==> config.mk <==
export PLATFORM = asap7
export DESIGN_NAME = line_fill_unit_flat
export DESIGN_NICKNAME = d
export VERILOG_FILES = /design/src/rtl/line_fill_unit_if.sv /design/src/rtl/line_fill_unit.sv /design/src/flat_wrapper.sv
export SDC_FILE = /design/constraint.sdc
export NUM_CORES = 1
export LEC_CHECK = 0
export BUFFER_PORTS_ARGS = -buffer_cell BUFx2_ASAP7_75t_R
export CAP_MARGIN = 30
export CELL_PAD_IN_SITES_DETAIL_PLACEMENT = 1
export CELL_PAD_IN_SITES_GLOBAL_PLACEMENT = 1
export CORE_ASPECT_RATIO = 0.9
export CORE_MARGIN = 1.5
export CORE_UTILIZATION = 37
export CORNER = WC
export DETAILED_ROUTE_END_ITERATION = 8
export PLACE_DENSITY_LB_ADDON = 0.2
export SLEW_MARGIN = 40
export SYNTH_ARGS = -nofsm -noshare
export SYNTH_HDL_FRONTEND = slang
export SYNTH_SLANG_ARGS = --single-unit
==> constraint.sdc <==
# times in ps, capacitances in fF
create_clock -name clk -period 480 [get_ports clk]
set_clock_uncertainty 5 [all_clocks]
set_input_delay 96 -clock clk [delete_from_list [all_inputs] [get_ports clk]]
set_output_delay 96 -clock clk [all_outputs]
set_load 2 [all_outputs]
==> src/rtl/line_fill_unit_if.sv <==
// Bundle of the miss-request, data-array port-B and memory signals of the
// line fill unit. The engine side uses the master modport; the cache
// controller, data array and memory model side uses the slave modport.
interface line_fill_unit_if #(
    parameter int DATA_WIDTH  = 32,
    parameter int INDEX_WIDTH = 9,
    parameter int WORD_BITS   = 3,
    parameter int TAG_WIDTH   = 20
);
    localparam int LINE_WIDTH = DATA_WIDTH * (2 ** WORD_BITS);

    logic                           miss_valid;
    logic                           miss_ready;
    logic [INDEX_WIDTH-1:0]         miss_index;
    logic [TAG_WIDTH-1:0]           miss_tag;
    logic                           victim_dirty;
    logic [TAG_WIDTH-1:0]           victim_tag;

    logic [INDEX_WIDTH-1:0]         arr_addr_b;
    logic                           arr_we_b;
    logic [LINE_WIDTH-1:0]          arr_data_b;
    logic [LINE_WIDTH-1:0]          arr_q_b;

    logic                           mem_req_valid;
    logic                           mem_req_ready;
    logic                           mem_req_write;
    logic [TAG_WIDTH+INDEX_WIDTH-1:0] mem_req_addr;
    logic [DATA_WIDTH-1:0]          mem_wdata;
    logic                           mem_wvalid;
    logic                           mem_wready;
    logic [DATA_WIDTH-1:0]          mem_rdata;
    logic                           mem_rvalid;

    logic                           done;

    modport master (
        input  miss_valid, miss_index, miss_tag, victim_dirty, victim_tag,
        input  arr_q_b, mem_req_ready, mem_wready, mem_rdata, mem_rvalid,
        output miss_ready, arr_addr_b, arr_we_b, arr_data_b,
        output mem_req_valid, mem_req_write, mem_req_addr, mem_wdata, mem_wvalid,
        output done
    );

    modport slave (
        output miss_valid, miss_index, miss_tag, victim_dirty, victim_tag,
        output arr_q_b, mem_req_ready, mem_wready, mem_rdata, mem_rvalid,
        input  miss_ready, arr_addr_b, arr_we_b, arr_data_b,
        input  mem_req_valid, mem_req_write, mem_req_addr, mem_wdata, mem_wvalid,
        input  done
    );
endinterface

==> src/rtl/line_fill_unit.sv <==
// Cache miss engine on the line-wide port B of the data array: optional
// writeback of a dirty victim line, then a beat-by-beat fill of the missing
// line and a single line-wide write into the array.
//
//  state       | meaning
//  ------------+---------------------------------------------------------
//  S_IDLE      | waiting for a miss request, miss_ready=1
//  S_WB_RD     | victim line read issued on port B (1-cycle latency)
//  S_WB_REQ    | writeback request offered to memory; victim captured on entry
//  S_WB_DATA   | streaming victim words to memory, word 0 first
//  S_FILL_REQ  | line read request offered to memory
//  S_FILL_DATA | collecting fill beats into the line buffer
//  S_FILL_WR   | one-cycle line write into the array
//  S_DONE      | one-cycle done pulse
module line_fill_unit #(
    parameter int DATA_WIDTH  = 32,
    parameter int INDEX_WIDTH = 9,
    parameter int WORD_BITS   = 3,
    parameter int TAG_WIDTH   = 20
) (
    input  logic              clk,
    input  logic              rst,
    line_fill_unit_if.master  bus
);
    localparam int WORDS = 2 ** WORD_BITS;

    typedef enum logic [2:0] {
        S_IDLE,
        S_WB_RD,
        S_WB_REQ,
        S_WB_DATA,
        S_FILL_REQ,
        S_FILL_DATA,
        S_FILL_WR,
        S_DONE
    } state_t;

    state_t state;
    state_t state_nx;

    logic [INDEX_WIDTH-1:0]             index_q;
    logic [TAG_WIDTH-1:0]               miss_tag_q;
    logic [TAG_WIDTH-1:0]               victim_tag_q;
    logic [WORD_BITS-1:0]               cnt;
    logic                               capture_q;
    logic [WORDS-1:0][DATA_WIDTH-1:0]   line_buf;
    logic                               last_beat;

    assign last_beat = &cnt;

    // State register
    always_ff @(posedge clk) begin
        if (rst) begin
            state <= S_IDLE;
        end else begin
            state <= state_nx;
        end
    end

    // Next-state decode and all engine outputs
    always_comb begin
        state_nx          = state;
        bus.miss_ready    = 1'b0;
        bus.arr_addr_b    = '0;
        bus.arr_we_b      = 1'b0;
        bus.arr_data_b    = '0;
        bus.mem_req_valid = 1'b0;
        bus.mem_req_write = 1'b0;
        bus.mem_req_addr  = '0;
        bus.mem_wdata     = '0;
        bus.mem_wvalid    = 1'b0;
        bus.done          = 1'b0;
        case (state)
            S_IDLE: begin
                bus.miss_ready = 1'b1;
                if (bus.miss_valid) begin
                    state_nx = bus.victim_dirty ? S_WB_RD : S_FILL_REQ;
                end
            end
            S_WB_RD: begin
                bus.arr_addr_b = index_q;
                state_nx       = S_WB_REQ;
            end
            S_WB_REQ: begin
                bus.mem_req_valid = 1'b1;
                bus.mem_req_write = 1'b1;
                bus.mem_req_addr  = {victim_tag_q, index_q};
                if (bus.mem_req_ready) begin
                    state_nx = S_WB_DATA;
                end
            end
            S_WB_DATA: begin
                bus.mem_wvalid = 1'b1;
                bus.mem_wdata  = line_buf[cnt];
                if (bus.mem_wready && last_beat) begin
                    state_nx = S_FILL_REQ;
                end
            end
            S_FILL_REQ: begin
                bus.mem_req_valid = 1'b1;
                bus.mem_req_addr  = {miss_tag_q, index_q};
                if (bus.mem_req_ready) begin
                    state_nx = S_FILL_DATA;
                end
            end
            S_FILL_DATA: begin
                if (bus.mem_rvalid && last_beat) begin
                    state_nx = S_FILL_WR;
                end
            end
            S_FILL_WR: begin
                bus.arr_we_b   = 1'b1;
                bus.arr_addr_b = index_q;
                bus.arr_data_b = line_buf;
                state_nx       = S_DONE;
            end
            S_DONE: begin
                bus.done = 1'b1;
                state_nx = S_IDLE;
            end
            default: begin
                state_nx = S_IDLE;
            end
        endcase
    end

    // Request latch, beat counter and line buffer
    always_ff @(posedge clk) begin
        if (rst) begin
            index_q      <= '0;
            miss_tag_q   <= '0;
            victim_tag_q <= '0;
            cnt          <= '0;
            capture_q    <= 1'b0;
            line_buf     <= '0;
        end else begin
            // Array data for the victim read arrives the cycle after S_WB_RD
            capture_q <= (state == S_WB_RD);
            if (capture_q) begin
                line_buf <= bus.arr_q_b;
            end
            if (state == S_IDLE && bus.miss_valid) begin
                index_q      <= bus.miss_index;
                miss_tag_q   <= bus.miss_tag;
                victim_tag_q <= bus.victim_tag;
            end
            // Counter runs only inside a data phase, so it is zero on every phase entry
            case (state)
                S_WB_DATA: begin
                    if (bus.mem_wready) begin
                        cnt <= cnt + WORD_BITS'(1);
                    end
                end
                S_FILL_DATA: begin
                    if (bus.mem_rvalid) begin
                        line_buf[cnt] <= bus.mem_rdata;
                        cnt           <= cnt + WORD_BITS'(1);
                    end
                end
                default: begin
                    cnt <= '0;
                end
            endcase
        end
    end
endmodule

==> src/flat_wrapper.sv <==
// flat-port wrapper written by rule: the top's interface ports become plain ports
module line_fill_unit_flat 
#(
    parameter int DATA_WIDTH  = 32,
    parameter int INDEX_WIDTH = 9,
    parameter int WORD_BITS   = 3,
    parameter int TAG_WIDTH   = 20
)
  (clk, rst, bus_miss_valid, bus_miss_index, bus_miss_tag, bus_victim_dirty, bus_victim_tag, bus_arr_q_b, bus_mem_req_ready, bus_mem_wready, bus_mem_rdata, bus_mem_rvalid, bus_miss_ready, bus_arr_addr_b, bus_arr_we_b, bus_arr_data_b, bus_mem_req_valid, bus_mem_req_write, bus_mem_req_addr, bus_mem_wdata, bus_mem_wvalid, bus_done);
  line_fill_unit_if #(.DATA_WIDTH(DATA_WIDTH), .INDEX_WIDTH(INDEX_WIDTH), .WORD_BITS(WORD_BITS), .TAG_WIDTH(TAG_WIDTH)) bus_i ();
  input  logic clk;
  input  logic rst;
  input wire logic [$bits(bus_i.miss_valid)-1:0] bus_miss_valid;
  input wire logic [$bits(bus_i.miss_index)-1:0] bus_miss_index;
  input wire logic [$bits(bus_i.miss_tag)-1:0] bus_miss_tag;
  input wire logic [$bits(bus_i.victim_dirty)-1:0] bus_victim_dirty;
  input wire logic [$bits(bus_i.victim_tag)-1:0] bus_victim_tag;
  input wire logic [$bits(bus_i.arr_q_b)-1:0] bus_arr_q_b;
  input wire logic [$bits(bus_i.mem_req_ready)-1:0] bus_mem_req_ready;
  input wire logic [$bits(bus_i.mem_wready)-1:0] bus_mem_wready;
  input wire logic [$bits(bus_i.mem_rdata)-1:0] bus_mem_rdata;
  input wire logic [$bits(bus_i.mem_rvalid)-1:0] bus_mem_rvalid;
  output wire logic [$bits(bus_i.miss_ready)-1:0] bus_miss_ready;
  output wire logic [$bits(bus_i.arr_addr_b)-1:0] bus_arr_addr_b;
  output wire logic [$bits(bus_i.arr_we_b)-1:0] bus_arr_we_b;
  output wire logic [$bits(bus_i.arr_data_b)-1:0] bus_arr_data_b;
  output wire logic [$bits(bus_i.mem_req_valid)-1:0] bus_mem_req_valid;
  output wire logic [$bits(bus_i.mem_req_write)-1:0] bus_mem_req_write;
  output wire logic [$bits(bus_i.mem_req_addr)-1:0] bus_mem_req_addr;
  output wire logic [$bits(bus_i.mem_wdata)-1:0] bus_mem_wdata;
  output wire logic [$bits(bus_i.mem_wvalid)-1:0] bus_mem_wvalid;
  output wire logic [$bits(bus_i.done)-1:0] bus_done;
  assign bus_i.miss_valid = bus_miss_valid;
  assign bus_i.miss_index = bus_miss_index;
  assign bus_i.miss_tag = bus_miss_tag;
  assign bus_i.victim_dirty = bus_victim_dirty;
  assign bus_i.victim_tag = bus_victim_tag;
  assign bus_i.arr_q_b = bus_arr_q_b;
  assign bus_i.mem_req_ready = bus_mem_req_ready;
  assign bus_i.mem_wready = bus_mem_wready;
  assign bus_i.mem_rdata = bus_mem_rdata;
  assign bus_i.mem_rvalid = bus_mem_rvalid;
  assign bus_miss_ready = bus_i.miss_ready;
  assign bus_arr_addr_b = bus_i.arr_addr_b;
  assign bus_arr_we_b = bus_i.arr_we_b;
  assign bus_arr_data_b = bus_i.arr_data_b;
  assign bus_mem_req_valid = bus_i.mem_req_valid;
  assign bus_mem_req_write = bus_i.mem_req_write;
  assign bus_mem_req_addr = bus_i.mem_req_addr;
  assign bus_mem_wdata = bus_i.mem_wdata;
  assign bus_mem_wvalid = bus_i.mem_wvalid;
  assign bus_done = bus_i.done;
  line_fill_unit #(.DATA_WIDTH(DATA_WIDTH), .INDEX_WIDTH(INDEX_WIDTH), .WORD_BITS(WORD_BITS), .TAG_WIDTH(TAG_WIDTH)) u_core (.clk(clk), .rst(rst), .bus(bus_i));
endmodule
### Yosys cells after proc, flatten, opt, wreduce, memory -nomap -nowiden

Cells that the tools add are included.

* magnitude comparators: 2
* reduce and logical (&&, ||, !) cells: 10
* $add $sub $neg: 1
* eq/ne operators: 14
* multiplexer cells: 29

Operator list (number)
* 256-bit 2-to-1 mux: 5
* 256-bit bitwise mux: 1
* 32-bit binary-select mux with 3-bit select: 1
* 32-bit demux with 3-bit select: 1
* 32-bit 2-to-1 mux: 3
* 29-bit case mux with 2 select lines: 1
* 3-bit 2-to-1 mux: 8
* 3-bit case mux with 8 select lines: 1
* 3-bit equality test (second input constant): 4
* 2-bit inequality test (second input constant): 5
* 9-bit 2-to-1 mux: 1
* 3-bit by 2-bit equality test with 1-bit output (second input constant): 2
* 1-bit 2-to-1 mux: 6
* 3-bit case mux with 2 select lines: 1
* 5-bit AND reduction: 1
* 1-bit logical AND: 4
* 3-bit by 4-bit < comparator with 1-bit output (second input constant): 1
* 2-bit by 1-bit inequality test with 1-bit output (second input constant): 2
* 2-bit OR reduction: 2
* 3-bit by 1-bit adder with 3-bit output (second input constant): 1
* 3-bit by 1-bit equality test with 1-bit output (second input constant): 1
* 3-bit by 1-bit >= comparator with 1-bit output (second input constant): 1
* 3-bit logical NOT: 1
* 3-bit AND reduction: 1
* 2-bit AND reduction: 1

* output and inout bits: 332
* logic and storage cells: 70
* register bits after elaboration: 312

### Longest topological paths before layout

Gate-level depths: netlist of the first run.

* depth in word-level cells: 7
* mapped depth: 8

### Worst setup path after synthesis of the first run

No wires, ideal clock.

* path kind: reg2out
* start: reg u_core.cnt[0]
* end: out bus_mem_wdata[10]
* cell stages (with the launch flop): 9
* data arrival time: 392.5 ps
* data required time: 379.0 ps
* path buffers: 4
* path slack: -13.5 ps
* cells stage by stage: DFFHQNx1 > BUFx3 > BUFx3 > BUFx3 > NAND2x1 > OA211x2 > OR3x1 > OA211x2 > BUFx2

* longest elaborated chain between the ends: 3

RTL lines
* from (decl): line line_fill_unit.sv:44 `logic [WORD_BITS-1:0] cnt;`
* from (signal assigned): line line_fill_unit.sv:151 `cnt <= cnt + WORD_BITS'(1);`
* from (signal assigned): line line_fill_unit.sv:157 `cnt <= cnt + WORD_BITS'(1);`
* 32-bit binary-select mux with 3-bit select: line line_fill_unit.sv:94 `bus.mem_wdata = line_buf[cnt];`
* 32-bit 2-to-1 mux (implied by the code): line line_fill_unit.sv:94
* 32-bit 2-to-1 mux: line line_fill_unit.sv:73 `case (state)`
* to (decl): line flat_wrapper.sv:30 `output wire logic [$bits(bus_i.mem_wdata)-1:0] bus_mem_wdata;`

No other way between the ends. The select of a mux whose other input is x is not followed.

### Final worst setup path of the first run

* start: reg u_core.cnt[0]
* end: out bus_mem_wdata[6]

Same word-level chain as after synthesis.

==> results.py, run 1 <==
metrics = {
    "clock_tree": {
        "cts_max_path_buffers": 3,
        "numCtsBuffers": 20,
        "cts.sinks": 312,
        "clkTransAtPathRegs_ps": 26,
        "cts_max_level": 1,
        "clkLatencyLatePin_ps": 132,
        "cts_tree": "done",
        "ctsRootBufferMaster": "BUFx8",
    },
    "finish": {
        "final_area_sq_um": 422,
        "nNetsFinal": 3525,
        "drive_gt1_share_pct": 55.4,
        "diodes": 0,
        "area_delta_synth_final_pct": 32.9,
        "register_area_sq_um": 91.1,
        "multi_input_area_sq_um": 195,
        "postLayoutCoreUtil_pct": 49.7,
        "nFillCells": 5585,
    },
    "routing": {
        "avgViaCountPerCell": 8.09,
        "drt-pass1-iter-count": 4,
        "num_vias": 27900,
        "wl_per_cell_um": 3.71,
        "drt-initial-drc-count": 562,
        "drc": 0,
        "postRouteAntennaNets": 0,
        "wl_mm": 12.8,
    },
    "global_route": {
        "grt_overflow": 0,
        "grt.total_usage_pct": 13.9,
        "grt_first_pass_wirelength_mm": 17.7,
        "grt_max_degree": 65,
        "grt_pass1_vias": 26100,
    },
    "critical_path": {
        "critical_path.top_delay_family": "flip-flops",
        "cpMaxStageDelayCell": "DFFHQNx3",
        "cp-startpoint": "u_core.cnt[0]",
        "crit_path_start_kind": "flop",
        "cp.required_ps": 379,
        "cp-end-kind": "output port",
        "worstReg2RegStart": "u_core.cnt[0]",
        "critical-path-max-stage-delay_ps": 127,
        "cp_cell_sequence": "BUFx12f, BUFx12f, OA211x2, OR3x1, OA211x2, BUFx6f",
        "critPathKind": "reg -> out",
        "cp.arrival_ps": 555,
        "cp_num_buf_inv": 3,
        "cp_max_fo": 26,
    },
    "timing": {
        "fin_ws_ps": -176,
        "period_needed_ps": 656,
        "slew_viol_final": 0,
        "max_freq_mhz": 1520,
        "setup_viol": 586,
        "fin_tns_setup_ps": -48106,
        "rsz0062_at_grt": "yes",
        "report.final.hold_viol_count": 0,
        "period_share_pct": 137,
        "slew_headroom_pct": 54.5,
        "tightest_slew_ps": 146,
    },
    "logic_synthesis": {
        "yosys-top-cells-count": "OA211x2 (433), BUFx2 (404), NAND2x1 (343), DFFHQNx1 (312), OR3x1 (199)",
        "post-synth-top-count-cell": "OA211x2",
        "synth_nets": 3072,
        "async_flop_share_pct": 0,
        "yosysSeqAreaShare_pct": 28.6,
        "ys_warn_count": 1,
        "yosys.area.top_type": "DFFHQNx1",
        "synth.avg_cell_area_sq_um": 0.116,
        "synth_area_leaders": "DFFHQNx1 (29%), OA211x2 (16%), NAND2x1 (9.4%)",
        "netlist-cell-type-count": 34,
        "synth_top_area_share_pct": 28.6,
        "ys_seq_elements": 312,
        "synth-main-ff-cell": "DFFHQNx1",
        "syn-cell-area_sq_um": 318,
        "postSynthCellCount": 2728,
    },
    "power": {
        "swShare_pct": 34.8,
        "p_int_w": 0.00153,
        "clkPwrFrac_pct": 20.4,
        "p_per_area_nw_per_um2": 5600,
        "combPwrFrac_pct": 42.3,
        "seq_power_share_pct": 37.2,
        "power_switching_w": 0.000823,
        "p_leak_nw": 8070,
        "ir_drop_v": 0.00473,
    },
    "floorplanning": {
        "core_area_sq_um": 849,
        "dieArea_sq_um": 1040,
        "die_y_um": 30.8,
        "num_rows": 102,
        "io-pin-count": 676,
        "die_x_um": 33.9,
        "start_util_pct": 37.4,
    },
    "min_path": {
        "hp-start": "bus_miss_tag[12]",
        "hold_path.class": "in -> reg",
    },
    "outcome": {
        "status": "finished, violations left",
        "violations": "setup timing",
    },
    "placement": {
        "placed_area_sq_um": 351,
        "io_buffers": 675,
        "gp_congestion": 0.593,
        "dp_worst_setup_slack_ps": -43.8,
        "dp_hpwl_mm": 9.56,
    },
    "job": {
        "drv_cap": 0,
    },
}
worst paths after layout:
kind | endpoint | slack [ps] | depth (start not counted)
setup / recovery | bus_mem_wdata[6] | -176 | 6
hold / removal | u_core.miss_tag_q[12] | 8 | 2
setup reg to reg | u_core.line_buf[228] | -51 | 7
hold reg to reg | u_core.line_buf[227] | 105 | 2
per-layer routing:
layer  vias up  track usage [%]  wire [um]
M7           -                0          0
M6           0                0          0
M5           2             5.62        869
M4         509             4.85       1350
M3        1979             28.8       6240
M2       15400             28.6       4350
M1       10000                -          -
sequential cells by signal, summed over array words and instances (netlist names):
register and flops:
u_core.line_buf 256, u_core.miss_tag_q 20, u_core.victim_tag_q 20, u_core.index_q 9, u_core.cnt 3, u_core.state 3, u_core.capture_q 1
per-stage QoR:
stage / power (W) / hold slack (ps) / instances
5_1_grt: 0.00243 / -0.0992 / 3450
4_1_cts: 0.00232 / 0.0120 / 3436
3_3_place_gp: 0.00167 / 104 / 3305
2_1_floorplan: 0.00157 / 103 / 2728
6_report: 0.00237 / 8.49 / 3450
3_5_place_dp: 0.00168 / 105 / 3309
layout make-up:
cell class | count | share of cell area [%]
multi-input cells | 1741 | 46.2
repair buffers | 930 | 26.7
flip-flops and latches | 312 | 21.6
inverters | 174 | 1.88
well taps | 256 | 1.77
clock buffers | 28 | 1.74
clock inverters | 7 | 0.121
repair inverters | 2 | 0.0898
power groups by stage:
stage	Sequential (W)	Combinational, W	Clock (W)
final	0.000880	0.00100	0.000483
after global routing	0.000885	0.00104	0.000506
after CTS	0.000875	0.000956	0.000486
after detailed placement	0.000887	0.000795	0
after global placement	0.000886	0.000781	0
after floorplan	0.000870	0.000700	0
cell usage in the layout, fill, tap and decap left out, types with 3 or more instances in the layout:
cell      Yosys  layout
DFFHQNx3      0       3
OR4x1         5       5
OA211x2     433     433
DFFHQNx1    312     308
OA21x2        3       3
BUFx6f       31     357
NOR2x2        2     142
NOR2x1      189      49
OR3x1       199     197
INVx3         0      10
INVx1       172     164
BUFx2       404     412
BUFx8         0       3
AO21x1      131     131
OAI21x1      96      96
AOI211x1     98      98
AND2x4        0     131
BUFx3        61      55
BUFx16f       0      23
AND4x1        4       4
BUFx4f        4       6
BUFx5         0      14
BUFx12f       3      83
BUFx10        0       5
AND3x1        3       3
INVx2         2       4
NAND2x1     343     342
AND2x2      197      66
OAI22x1      20      20
logic make-up (layout without fill, tap and decap cells):
| logic type | count (synthesis) | count (layout) | synth area share, % |
|---|---|---|---|
| XOR/XNOR | 1 | 1 | 0.0505 |
| flip-flops | 312 | 312 | 28.6 |
| AO/OA/AOI/OAI | 788 | 788 | 29.8 |
| AND/OR/NAND/NOR | 950 | 952 | 26.4 |
| buffers and inverters | 677 | 1141 | 15.2 |
timing repair:
item / CTS / global route
hold endpoints to repair: 20 / 3
setup buffers: 36 / 13
hold buffers: 20 / 3
resized for setup: 1008 / 195
gates cloned: 36 / 5
pin swaps: 31 / 20
setup endpoints to repair: 556 / 586
Note: power is estimated with default switching activity, not from simulation.
==> run 2, diff against run 1 <==
==> constraint.sdc (replaced) <==
# times in ps, capacitances in fF
create_clock -name clk -period 480 [get_ports clk]
set_clock_uncertainty 5 [all_clocks]
set_input_delay 24 -clock clk [delete_from_list [all_inputs] [get_ports clk]]
set_output_delay 24 -clock clk [all_outputs]
set_load 2 [all_outputs]
==> results.py, run 2 (synthesized netlist as in run 1, its figures left out) <==
metrics = {
    "timing": {
        "slew_headroom_pct": 42.6,
        "period_needed_ps": 583,
        "rsz0062_at_grt": "yes",
        "fin_ws_ps": -103,
        "period_share_pct": 121,
        "hold_slack_ps": -0.0115,
        "slew_viol_final": 0,
        "setup_viol": 528,
        "report.final.hold_viol_count": 1,
        "tightest_slew_ps": 184,
        "max_freq_mhz": 1710,
    },
    "critical_path": {
        "cpMaxStageDelayCell": "DFFHQNx3",
        "cp-end-kind": "output port",
        "critical-path-max-stage-delay_ps": 123,
        "critPathKind": "reg -> out",
        "cp_cell_sequence": "BUFx6f, BUFx6f, BUFx12f, AO21x1, AO21x1, OA211x2, BUFx2",
        "cp.required_ps": 451,
        "cp_max_fo": 31,
        "crit_path_start_kind": "flop",
        "cp.arrival_ps": 554,
    },
    "power": {
        "p_leak_nw": 8770,
        "ir_drop_v": 0.00369,
        "p_per_area_nw_per_um2": 5370,
    },
    "finish": {
        "postLayoutCoreUtil_pct": 56.3,
        "diodes": 0,
        "finalNonFillerCells": 4242,
        "final_common_cell": "BUFx2",
        "nNetsFinal": 4316,
        "final_area_sq_um": 478,
        "largest_registers": "u_core.line_buf x256, u_core.miss_tag_q x20, u_core.victim_tag_q x20",
        "area_delta_synth_final_pct": 50.3,
        "nFillCells": 6087,
        "register_area_sq_um": 91.1,
        "largest_reg_flops": 256,
        "drive_gt1_share_pct": 63.8,
        "mostFrequentLayoutCells": "BUFx2 (1198), OA211x2 (433), NAND2x1 (340)",
        "multi_input_area_sq_um": 193,
        "regMostFlops": "u_core.line_buf",
    },
    "floorplanning": {
        "io-pin-count": 676,
        "dieArea_sq_um": 1040,
        "die_y_um": 30.8,
        "core_area_sq_um": 849,
        "num_rows": 102,
        "start_util_pct": 37.4,
        "die_x_um": 33.9,
    },
    "routing": {
        "m4WireLength_mm": 1.68,
        "wl_per_cell_um": 3.63,
        "wl_m3_mm": 7.97,
        "drt-pass1-iter-count": 4,
        "drt-initial-drc-count": 655,
        "num_vias": 33300,
        "drc": 0,
        "avgViaCountPerCell": 7.84,
        "wl_mm": 15.4,
        "top_layer": "M7",
        "postRouteAntennaNets": 0,
        "drt-m2-wl_mm": 4.82,
    },
    "clock_tree": {
        "clkLatencyLatePin_ps": 133,
        "ctsRootBufferMaster": "BUFx8",
        "clkTransAtPathRegs_ps": 25,
        "cts_max_path_buffers": 3,
        "cts_tree": "done",
        "cts.sinks": 312,
        "cts_max_level": 1,
        "numCtsBuffers": 21,
    },
    "min_path": {
        "hold_path.class": "in -> reg",
    },
    "global_route": {
        "grt.total_usage_pct": 14.8,
        "grt_overflow": 0,
        "grt_first_pass_wirelength_mm": 19.0,
        "grt_pass1_vias": 29500,
        "grt_max_degree": 65,
    },
    "outcome": {
        "status": "finished, violations left",
        "violations": "hold timing, setup timing",
    },
    "placement": {
        "placed_area_sq_um": 347,
        "dp_hpwl_mm": 9.35,
        "post-place-cells": 3273,
        "gp_congestion": 0.595,
        "io_buffers": 675,
    },
    "job": {
        "drv_cap": 0,
    },
}
run 2: cell count changes in the layout (fill, tap and decap cells not counted), sizes merged:
| cell | change |
|---|---|
| BUF | +794 |
| INV | -3 |
| CKINVDC | +1 |
run 2: what timing repair did:
item / CTS / global route
setup buffers: 35 / 58
gates cloned: 25 / 28
pin swaps: 32 / 42
endpoints found under the hold margin: 310 / 257
setup endpoints to repair: 348 / 555
gates resized for setup: 416 / 804
hold buffers: 676 / 119
run 2: final cells by class:
cell class	count	share of cell area, %
timing repair inverter	1	0.0305
clock inverter	6	0.162
sequential	312	19.1
multi-input combinational	1741	40.5
inverter	174	1.68
timing repair buffer	1721	35.3
tap	256	1.56
clock buffer	31	1.69
run 2: worst max-delay path: cells and delay by family, from the launching register on:
kind	cells	cell delay (ps)
flops	1	123
compound gates	3	141
buf+inv	4	138
run 2: power by group:
part | internal, W | total [W] | switching, W
Sequential | 0.000780 | 0.000882 | 0.000101
Clock | 0.000281 | 0.000525 | 0.000244
Combinational | 0.000594 | 0.00116 | 0.000558
Total | 0.00166 | 0.00257 | 0.000903
run 2: layer usage:
layer  vias up  GRT usage, %
M7           -        0.0423
M6           2        0.0826
M5          14          4.08
M4         605          5.13
M3        2697          32.5
M2       18400          29.5
M1       11600             -
run 2: final timing paths:
path | start | to | slack, ps | depth (start not counted)
max reg2reg | u_core.cnt[0] | u_core.line_buf[228] | -32 | 7
max | u_core.cnt[1] | bus_mem_wdata[6] | -103 | 7
min | bus_mem_rdata[0] | u_core.line_buf[224] | -0.01 | 4
min reg2reg | u_core.line_buf[32] | u_core.line_buf[32] | 106 | 2
run 2: per-stage QoR:
step	TNS [ps]	total power (W)	setup WS, ps
final	-23409	0.00257	-103
after global routing	-30077	0.00262	-119
after CTS	-21704	0.00236	-104
after detailed placement	-0.369	0.00167	-0.369
after global placement	0	0.00166	4.81
after floorplan	0	0.00157	44.4
